[src/rtl/cpu_mem_pkg.sv]
// Shared types for the CPU data-memory arbiter: FSM states, requester ids and line width.
package cpu_mem_pkg;

    typedef enum logic {
        ARB_IDLE,
        ARB_BURST
    } arb_state_t;

    typedef enum logic [1:0] {
        REQ_NONE,
        REQ_CPU,
        REQ_EX,
        REQ_ACC
    } req_id_t;

    localparam int unsigned LINE_W = 512;

endpackage

[src/rtl/cpu_mem_line_gather.sv]
// Assembles accelerator burst beats into one line and pulses line_valid when the last beat lands.
module cpu_mem_line_gather
    import cpu_mem_pkg::*;
#(
    parameter int unsigned DATA_W    = 32,
    parameter int unsigned BURST_LEN = 16
) (
    input  logic              clk,
    input  logic              rst,
    input  logic              beat_valid,
    input  logic [DATA_W-1:0] beat_data,
    output logic [LINE_W-1:0] line_data,
    output logic              line_valid
);

    localparam int unsigned CNT_W = (BURST_LEN > 1) ? $clog2(BURST_LEN) : 1;

    logic [CNT_W-1:0]  cnt_q, cnt_d;
    logic [LINE_W-1:0] asm_q, asm_d;
    logic [LINE_W-1:0] line_q, line_d;
    logic              valid_q, valid_d;
    logic              last_beat;

    // The published line only changes on completion, so it stays stable while the next one fills.
    always_comb begin
        asm_d     = asm_q;
        cnt_d     = cnt_q;
        line_d    = line_q;
        valid_d   = 1'b0;
        last_beat = (cnt_q == CNT_W'(BURST_LEN - 1));
        if (beat_valid) begin
            asm_d[int'(cnt_q) * DATA_W +: DATA_W] = beat_data;
            if (last_beat) begin
                cnt_d   = '0;
                line_d  = asm_d;
                valid_d = 1'b1;
            end else begin
                cnt_d = cnt_q + CNT_W'(1);
            end
        end
    end

    always_ff @(posedge clk) begin
        if (rst) begin
            cnt_q   <= '0;
            asm_q   <= '0;
            line_q  <= '0;
            valid_q <= 1'b0;
        end else begin
            cnt_q   <= cnt_d;
            asm_q   <= asm_d;
            line_q  <= line_d;
            valid_q <= valid_d;
        end
    end

    assign line_data  = line_q;
    assign line_valid = valid_q;

endmodule

[src/rtl/cpu_mem_arbiter.sv]
// Single-port data-memory arbiter for CPU, host and hash accelerator, with starvation
// protection and 16-beat accelerator line reads.
module cpu_mem_arbiter
    import cpu_mem_pkg::*;
#(
    parameter int unsigned ADDR_W     = 16,
    parameter int unsigned DATA_W     = 32,
    parameter int unsigned BURST_LEN  = 16,
    parameter int unsigned STARVE_MAX = 8
) (
    input  logic              clk,
    input  logic              rst,
    input  logic              cpu_req,
    input  logic              cpu_wr,
    input  logic [ADDR_W-1:0] cpu_addr,
    input  logic [DATA_W-1:0] cpu_wdata,
    output logic              cpu_gnt,
    output logic              cpu_stall,
    output logic [DATA_W-1:0] cpu_rdata,
    input  logic              ex_req,
    input  logic              ex_wr,
    input  logic [ADDR_W-1:0] ex_addr,
    input  logic [DATA_W-1:0] ex_wdata,
    output logic              ex_gnt,
    output logic [DATA_W-1:0] ex_rd_data,
    output logic              ex_rd_valid,
    input  logic              acc_req,
    input  logic              acc_wr,
    input  logic [ADDR_W-1:0] acc_addr,
    input  logic [DATA_W-1:0] acc_wdata,
    output logic              acc_gnt,
    output logic [LINE_W-1:0] acc_rd_data,
    output logic              acc_rd_valid,
    output logic              mem_en,
    output logic              mem_wr,
    output logic [ADDR_W-1:0] mem_addr,
    output logic [DATA_W-1:0] mem_wdata,
    input  logic [DATA_W-1:0] mem_rdata
);

    localparam int unsigned BEAT_W   = $clog2(BURST_LEN);
    localparam int unsigned STARVE_W = $clog2(STARVE_MAX + 1);

    arb_state_t          state_q, state_d;
    req_id_t             gnt_id;
    req_id_t             owner_q, owner_d;
    logic [BEAT_W-1:0]   beat_q, beat_d;
    logic [ADDR_W-1:0]   acc_addr_q, acc_addr_d;
    logic [STARVE_W-1:0] ex_starve_q, ex_starve_d;
    logic [STARVE_W-1:0] acc_starve_q, acc_starve_d;
    logic [DATA_W-1:0]   ex_rd_data_q;
    logic                ex_force, acc_force;

    // Arbitration: a starved requester overrides the fixed cpu > ex > acc order.
    always_comb begin
        ex_force  = ex_req && (ex_starve_q == STARVE_W'(STARVE_MAX));
        acc_force = acc_req && (acc_starve_q == STARVE_W'(STARVE_MAX));
        gnt_id    = REQ_NONE;
        if (state_q == ARB_IDLE) begin
            if (ex_force) begin
                gnt_id = REQ_EX;
            end else if (acc_force) begin
                gnt_id = REQ_ACC;
            end else if (cpu_req) begin
                gnt_id = REQ_CPU;
            end else if (ex_req) begin
                gnt_id = REQ_EX;
            end else if (acc_req) begin
                gnt_id = REQ_ACC;
            end
        end
    end

    assign cpu_gnt   = (gnt_id == REQ_CPU);
    assign ex_gnt    = (gnt_id == REQ_EX);
    assign acc_gnt   = (gnt_id == REQ_ACC);
    assign cpu_stall = cpu_req & ~cpu_gnt;

    // Memory drive and FSM next state. The grant cycle of an accel read issues beat 0;
    // ARB_BURST issues the remaining beats from the captured base address.
    always_comb begin
        state_d    = state_q;
        beat_d     = beat_q;
        acc_addr_d = acc_addr_q;
        owner_d    = REQ_NONE;
        mem_en     = 1'b0;
        mem_wr     = 1'b0;
        mem_addr   = '0;
        mem_wdata  = '0;
        unique case (state_q)
            ARB_IDLE: begin
                unique case (gnt_id)
                    REQ_CPU: begin
                        mem_en    = 1'b1;
                        mem_wr    = cpu_wr;
                        mem_addr  = cpu_addr;
                        mem_wdata = cpu_wdata;
                    end
                    REQ_EX: begin
                        mem_en    = 1'b1;
                        mem_wr    = ex_wr;
                        mem_addr  = ex_addr;
                        mem_wdata = ex_wdata;
                    end
                    REQ_ACC: begin
                        mem_en    = 1'b1;
                        mem_wr    = acc_wr;
                        mem_addr  = acc_addr;
                        mem_wdata = acc_wdata;
                        if (!acc_wr) begin
                            state_d    = ARB_BURST;
                            beat_d     = BEAT_W'(1);
                            acc_addr_d = acc_addr;
                        end
                    end
                    default: ;
                endcase
                if (mem_en && !mem_wr) begin
                    owner_d = gnt_id;
                end
            end
            ARB_BURST: begin
                mem_en   = 1'b1;
                mem_addr = acc_addr_q + ADDR_W'(beat_q);
                owner_d  = REQ_ACC;
                if (beat_q == BEAT_W'(BURST_LEN - 1)) begin
                    state_d = ARB_IDLE;
                    beat_d  = '0;
                end else begin
                    beat_d = beat_q + BEAT_W'(1);
                end
            end
            default: state_d = ARB_IDLE;
        endcase
    end

    always_comb begin
        ex_starve_d = ex_starve_q;
        if (!ex_req || ex_gnt) begin
            ex_starve_d = '0;
        end else if (ex_starve_q != STARVE_W'(STARVE_MAX)) begin
            ex_starve_d = ex_starve_q + STARVE_W'(1);
        end

        acc_starve_d = acc_starve_q;
        if (!acc_req || acc_gnt) begin
            acc_starve_d = '0;
        end else if (acc_starve_q != STARVE_W'(STARVE_MAX)) begin
            acc_starve_d = acc_starve_q + STARVE_W'(1);
        end
    end

    always_ff @(posedge clk) begin
        if (rst) begin
            state_q      <= ARB_IDLE;
            owner_q      <= REQ_NONE;
            beat_q       <= '0;
            acc_addr_q   <= '0;
            ex_starve_q  <= '0;
            acc_starve_q <= '0;
            ex_rd_data_q <= '0;
        end else begin
            state_q      <= state_d;
            owner_q      <= owner_d;
            beat_q       <= beat_d;
            acc_addr_q   <= acc_addr_d;
            ex_starve_q  <= ex_starve_d;
            acc_starve_q <= acc_starve_d;
            ex_rd_data_q <= ex_rd_data;
        end
    end

    // Read return is steered by the owner tag registered alongside the issued read.
    assign cpu_rdata   = (owner_q == REQ_CPU) ? mem_rdata : '0;
    assign ex_rd_valid = (owner_q == REQ_EX);
    assign ex_rd_data  = ex_rd_valid ? mem_rdata : ex_rd_data_q;

    cpu_mem_line_gather #(
        .DATA_W    (DATA_W),
        .BURST_LEN (BURST_LEN)
    ) u_line_gather (
        .clk        (clk),
        .rst        (rst),
        .beat_valid (owner_q == REQ_ACC),
        .beat_data  (mem_rdata),
        .line_data  (acc_rd_data),
        .line_valid (acc_rd_valid)
    );

endmodule

[config.mk]
export PLATFORM = ihp-sg13g2
export DESIGN_NAME = cpu_mem_arbiter
export DESIGN_NICKNAME = d
export VERILOG_FILES = /design/src/rtl/cpu_mem_pkg.sv /design/src/rtl/cpu_mem_line_gather.sv /design/src/rtl/cpu_mem_arbiter.sv
export SDC_FILE = /design/constraint.sdc
export NUM_CORES = 2
export LEC_CHECK = 0
export ABC_AREA = 1
export BUFFER_PORTS_ARGS = -buffer_cell sg13g2_buf_4
export CELL_PAD_IN_SITES_DETAIL_PLACEMENT = 0
export CELL_PAD_IN_SITES_GLOBAL_PLACEMENT = 1
export CORE_ASPECT_RATIO = 0.9
export CORE_MARGIN = 18
export CORE_UTILIZATION = 35
export DETAILED_ROUTE_END_ITERATION = 8
export PLACE_DENSITY_LB_ADDON = 0.08
export RECOVER_POWER = 100
export SLEW_MARGIN = 20
export SYNTH_ARGS = -nofsm -noshare
export SYNTH_HDL_FRONTEND = slang
export SYNTH_HIERARCHICAL = 1
export SYNTH_SLANG_ARGS = --single-unit
[constraint.sdc]
create_clock -name clk -period 2.3 [get_ports clk]
set_clock_uncertainty 0.1 [all_clocks]
set_input_delay 0.69 -clock clk [delete_from_list [all_inputs] [get_ports clk]]
set_output_delay 0.69 -clock clk [all_outputs]
set_load 0.005 [all_outputs]
# [Word-level counts from Yosys, hierarchy flattened]
# Cells that the tools add are included.
[totals] output_inout_bits=632 register_bits=1092 wordCells=84
[op_classes] n_eq_ne=14 reduce_logical=15 mux=31 n_shift=2 addsub=6 bitwise_logic=5
[ops] operator="$bwmux W512" n=1
[ops] operator="$shift A32 B34 Y512 const A" n=1
[ops] operator="$shiftx A32 B34 Y512" n=1
[ops] operator="$mux W32" n=3
[ops] operator="$pmux W32 S3" n=1
[ops] operator="$pmux W16 S3" n=1
[ops] operator="$neg A9 Y34" n=1
[ops] operator="$pmux W16 S2" n=1
[ops] operator="$add A16 B4 Y16" n=1
[ops] operator="$add A4 B1 Y4 const B" n=4
[ops] operator="$eq A4 B4 Y1 const B" n=4
[ops] operator="$mux W4" n=4
[ops] operator="$mux W2" n=7
[ops] operator="$eq A2 B2 Y1 const B" n=4
[ops] operator="$mux W1" n=8
[ops] operator="$ne A4 B4 Y1 const B" n=2
[ops] operator="$pmux W4 S2" n=1
[ops] operator="$reduce_or A2 Y1" n=3
[ops] operator="$eq A2 B1 Y1 const B" n=2
[ops] operator="$ne A2 B2 Y1 const B" n=2
[ops] operator="$not A1 Y1" n=4
[ops] operator="$pmux W1 S2" n=2
[ops] operator="$pmux W2 S2" n=1
[ops] operator="$reduce_and A2 Y1" n=2
[ops] operator="7 further kinds" n=12

# [Depth between registers and ports, before layout]
[depth] depth_word=13 mapped_depth=16 ltp_nobuf=15

# [Cells and area by module]
# Netlist, hierarchy kept.
[modules_own_cells] module="cpu_mem_line_gather" seq_area_each_um2=48841.8 n_inst=1 cells_each=5495 area_each_um2=88927.4
[modules_own_cells] module="cpu_mem_arbiter" seq_area_each_um2=3086.3 n_inst=1 cells_each=640 area_each_um2=7736.3

# [Worst setup path before layout]
# Ideal clock, no wire load.
[synth_path] path_type="in2out" startpoint="input port ex_req" endpoint="output port mem_wdata[12]" arrival_time_ns=1.607 stages=9 setup_slack_ns=-0.097 n_path_buf=2 path_cell_list="inv_1 > a21oi_1 > a221oi_1 > nand2_1 > inv_1 > buf_1 > buf_1 > nand2_1 > nand3_1"
[synth_between] elab_chain_cells=8 word_cells_on_any_way=11 cone_classes="eq/ne: 3; mux: 7; reduce/logical: 1"
[synth_lines] item="from (decl)" line="cpu_mem_arbiter.sv:20" source="input logic ex_req,"
[synth_lines] item="$mux W2" line="cpu_mem_arbiter.sv:66" source="end else if (ex_req) begin"
[synth_lines] item="$mux W2" line="cpu_mem_arbiter.sv:64" source="end else if (cpu_req) begin"
[synth_lines] item="$mux W2" line="cpu_mem_arbiter.sv:62" source="end else if (acc_force) begin"
[synth_lines] item="$mux W2 (*)" line="cpu_mem_arbiter.sv:60" source="if (ex_force) begin"
[synth_lines] item="$mux W2 (*)" line="cpu_mem_arbiter.sv:59" source="if (state_q == ARB_IDLE) begin"
[synth_lines] item="$eq A2 B2 Y1 / $eq A2 B1 Y1 (equally long branches)" line="cpu_mem_arbiter.sv:92" source="unique case (gnt_id)"
[synth_lines] item="$pmux W32 S3 (*)" line="cpu_mem_arbiter.sv:92"
[synth_lines] item="$mux W32 (*)" line="cpu_mem_arbiter.sv:90" source="unique case (state_q)"
[synth_lines] item="to (decl)" line="cpu_mem_arbiter.sv:37" source="output logic [DATA_W-1:0] mem_wdata,"
# Every way passes the cells marked *; elsewhere a longest branch is shown, timed or not.

# [Final worst setup path]
[layout_path] startpoint="register acc_addr_q[0]" endpoint="output port mem_addr[12]"
[layout_between] elab_chain_cells=2
[layout_lines] item="from (decl)" line="cpu_mem_arbiter.sv:48" source="logic [ADDR_W-1:0] acc_addr_q, acc_addr_d;"
[layout_lines] item="from (signal assigned)" line="cpu_mem_arbiter.sv:166" source="acc_addr_q <= acc_addr_d;"
[layout_lines] item="$add A16 B4 Y16" line="cpu_mem_arbiter.sv:124" source="mem_addr = acc_addr_q + ADDR_W'(beat_q);"
[layout_lines] item="$pmux W16 S2" line="cpu_mem_arbiter.sv:90"
[layout_lines] item="to (decl)" line="cpu_mem_arbiter.sv:36" source="output logic [ADDR_W-1:0] mem_addr,"
# No other way between the ends.

==> flow_summary.json <==
{
  "synth_xor_area_frac": 0.000601,
  "io_buffers": 815,
  "rsz0062_at_grt": "true",
  "place_area_um2": 116000,
  "crit_chain": "nand2_2, o21ai_1, nand2_2, nand2_2, nand2_2, nand2_2, nand3_1, nor3_2, nand3_1, buf_4, nor2_2, nand3_1, nand3_1, nand3_1, buf_4",
  "synthCells": 6135,
  "die_w_um": 590,
  "hp-start": "ex_starve_q[0]",
  "postCtsHoldBufs": 0,
  "syn_area_um2": 96700,
  "cts_root_buf": "buf_16",
  "slew_headroom": 0.747,
  "crit_arrival_ns": 1.97,
  "min_path_cells": 1,
  "critical-path-slowest-cell": "dfrbpq_2",
  "ys_ff_latch": 1060,
  "grt_max_degree": 17,
  "fin_crit_ns": 2.76,
  "wl_metal4_mm": 8.39,
  "hpwlAfterDp_mm": 239,
  "setup_viol": 149,
  "start_util": 0.353,
  "finalCritPeriodShare": 1.20,
  "ys_warn_count": 4,
  "globalRouteTotalUtil": 0.118,
  "reg2reg_from": "u_line_gather/cnt_q[0]",
  "ant_nets": 0,
  "drive_above_1_share": 0.0954,
  "metal2Wirelength_mm": 142,
  "yosys.area_share.simple": 0.218,
  "antenna_found_initial": 4,
  "drc": 0,
  "switching_power_mw": 7.92,
  "synthMuxAreaShare": 0,
  "drv_fanout": 3,
  "insertion_delay_ns": 0.43,
  "leakage_nw": 9940,
  "peakVddDrop_mv": 17.0,
  "timing.rr.end": "u_line_gather/line_data[272]",
  "cts_tree": "done",
  "final_util": 0.454,
  "cts_buffers": 182,
  "power_density_nw_per_um2": 371,
  "grt_pass1_vias": 49300,
  "dr.first_iter.drc_count": 2449,
  "cap_violations": 0,
  "routed-via-count": 48000,
  "avgSynthCellArea_um2": 15.8,
  "slowest_delay_ns": 0.19,
  "cp.required_ns": 1.51,
  "synth_cell_types": 27,
  "critical_path.top_delay_family": "simple AND/OR/NAND/NOR gates",
  "tap_cells": 0,
  "yosysSeqAreaShare": 0.537,
  "clock-sinks": 1060,
  "p_comb_frac": 0.057,
  "report.final.slew_viol_count": 0,
  "setup_ws_ns": -0.458,
  "synth_compound_area_frac": 0.141,
  "violations": "max-fanout violations, negative setup slack",
  "status": "finished with violations",
  "rows": 131,
  "core-area_um2": 274000,
  "worstMarginPinSlew_ns": 0.634,
  "metal3_length_mm": 149,
  "firstDrtPassIters": 5,
  "min_path_type": "reg2reg",
  "synthToLayoutAreaGrowth_pct": 28.7,
  "end_kind": "output port",
  "place.gp.congestion": 0.639,
  "crit_buf_inv": 2,
  "clock_power_share": 0.389,
  "worstHoldEndpoint": "ex_starve_q[0]",
  "layout.nets": 8754,
  "clockBufferDepth": 4,
  "p_int_mw": 38.3,
  "hold_viol": 0,
  "seqPwrFrac": 0.554,
  "fmax_mhz": 363,
  "r2r_setup_slack_ns": -0.16,
  "post_drt_wl_per_cell_um": 34.9,
  "path_clk_slew_ns": 0.02,
  "switching_share": 0.171,
  "reg2reg_depth": 8,
  "ios": 816,
  "fp.dieH_um": 535,
  "overflow": 0,
  "htreeDepth": 5,
  "fin_area_um2": 124000,
  "cp_max_fo": 3,
  "avgViaCountPerCell": 5.59,
  "start_kind": "flip-flop",
  "dieArea_um2": 315000,
  "critPathKind": "reg2out",
  "grt_pass1_wl_mm": 415,
  "wirelength_mm": 299,
  "synth_comb_area_leader": "simple AND/OR/NAND/NOR gates"
}
sequential cells by signal, indices dropped and copies added, names as in the netlist:
signal                    flops
acc_addr_q                   16
acc_starve_q                  4
beat_q                        4
ex_rd_data_q                 32
ex_starve_q                   4
owner_q                       2
state_q                       1
u_line_gather/asm_q         480
u_line_gather/cnt_q           4
u_line_gather/line_data     512
u_line_gather/line_valid      1
cells in the mapped netlist, drive strengths merged:
cell type	count	share of area
a21oi	478	0.045
a221oi	3	0.00045
a22oi	8	0.00090
buf	542	0.081
dfrbpq	1060	0.54
inv	376	0.021
nand2	1496	0.11
nand2b	2	0.00019
nand3	62	0.0058
nand4	203	0.023
nor2	636	0.049
nor2b	37	0.0035
nor3	210	0.023
nor4	1	0.00011
o21ai	1015	0.095
tiehi	2	0.00015
xnor2	1	0.00015
xor2	3	0.00045
cells in the final DEF, fill, tap and decap left out, types with 18 or more instances in the layout:
master / instances
nand3_1: 62
nor3_1: 181
buf_16: 212
buf_2: 95
nand2_1: 1385
dlygate4sd2_1: 385
nor2b_1: 36
buf_4: 302
inv_1: 364
buf_8: 31
tiehi: 1060
nand4_1: 203
a21oi_1: 477
o21ai_1: 1015
buf_1: 895
nor3_2: 29
nor2_2: 18
nor2_1: 618
nand2_2: 111
dfrbpq_1: 1056
worst reg2reg max path, delay by kind of cell (launching register included):
kind | cells | stage delay, ns
AND/OR/NAND/NOR | 3 | 1.19
buffers and inverters | 3 | 0.61
flip-flops | 1 | 0.24
AO/OA/AOI/OAI | 2 | 0.20
worst max path at each step:
stage	to	slack [ns]	cells after the start	start
floorplan	mem_wdata[12]	0.009	9	ex_req
global placement	mem_addr[10]	-0.28	12	ex_req
detailed placement	mem_addr[9]	-0.33	12	ex_req
CTS	mem_addr[12]	-0.57	16	beat_q[0]
global route	mem_addr[15]	-0.72	17	beat_q[0]
finish	mem_addr[12]	-0.46	15	acc_addr_q[0]
layout make-up:
| class | instances | area (um^2) |
|---|---|---|
| Fill cell | 16800 | 150000 |
| Sequential cell | 1060 | 51900 |
| Multi-Input combinational cell | 4155 | 34900 |
| Timing Repair Buffer | 1735 | 19200 |
| Clock buffer | 187 | 8480 |
| Tie cell | 1060 | 7690 |
| Inverter | 376 | 2090 |
| Antenna cell | 8 | 43.5 |
| Clock inverter | 1 | 10.9 |
kinds of logic (layout without fill, tap and decap cells):
kind of cell / after synthesis / after routing
AOI/OAI and AO/OA: 1504 / 1504
DFF: 1060 / 1060
other: 2 / 1068
buffers and inverters: 918 / 2299
xor gates and xnor gates: 4 / 4
and+or+nand+nor: 2647 / 2647
power by group through the flow:
stage                     clock [mW]  combinational (mW)  sequential (mW)
final                           18.0                2.62             25.6
after floorplan                    0                1.27             25.8
after CTS                       18.1                2.55             25.6
after detailed placement           0                2.44             25.8
after global routing            18.9                2.89             25.6
after global placement             0                2.43             25.8
what timing repair did:
item                                    CTS  global route
gates resized for setup                 119            92
endpoints found under the setup margin   94           282
setup buffers                            30            16
pin swaps                                32            25
through the flow:
step / power, mW / hold slack (ns) / setup TNS, ns / setup WS (ns) / std cells
floorplan: 27.0 / 0.150 / 0 / 0.00936 / 7193
global placement: 28.2 / 0.165 / -11.66 / -0.280 / 8351
detailed placement: 28.2 / 0.170 / -13.76 / -0.325 / 8352
CTS: 46.3 / 0.188 / -23.42 / -0.566 / 8563
global route: 47.4 / 0.183 / -158.78 / -0.716 / 8574
finish: 46.2 / 0.173 / -23.40 / -0.458 / 8582
layer usage:
layer | share of wire | track usage | vias to the layer above
Metal3 | 0.50 | 0.216 | 920
Metal1 | - | - | 24800
Metal5 | 0.00026 | 0 | -
Metal2 | 0.47 | 0.257 | 22300
Metal4 | 0.028 | 0.00306 | 14
(Power assumes the default switching activity.)
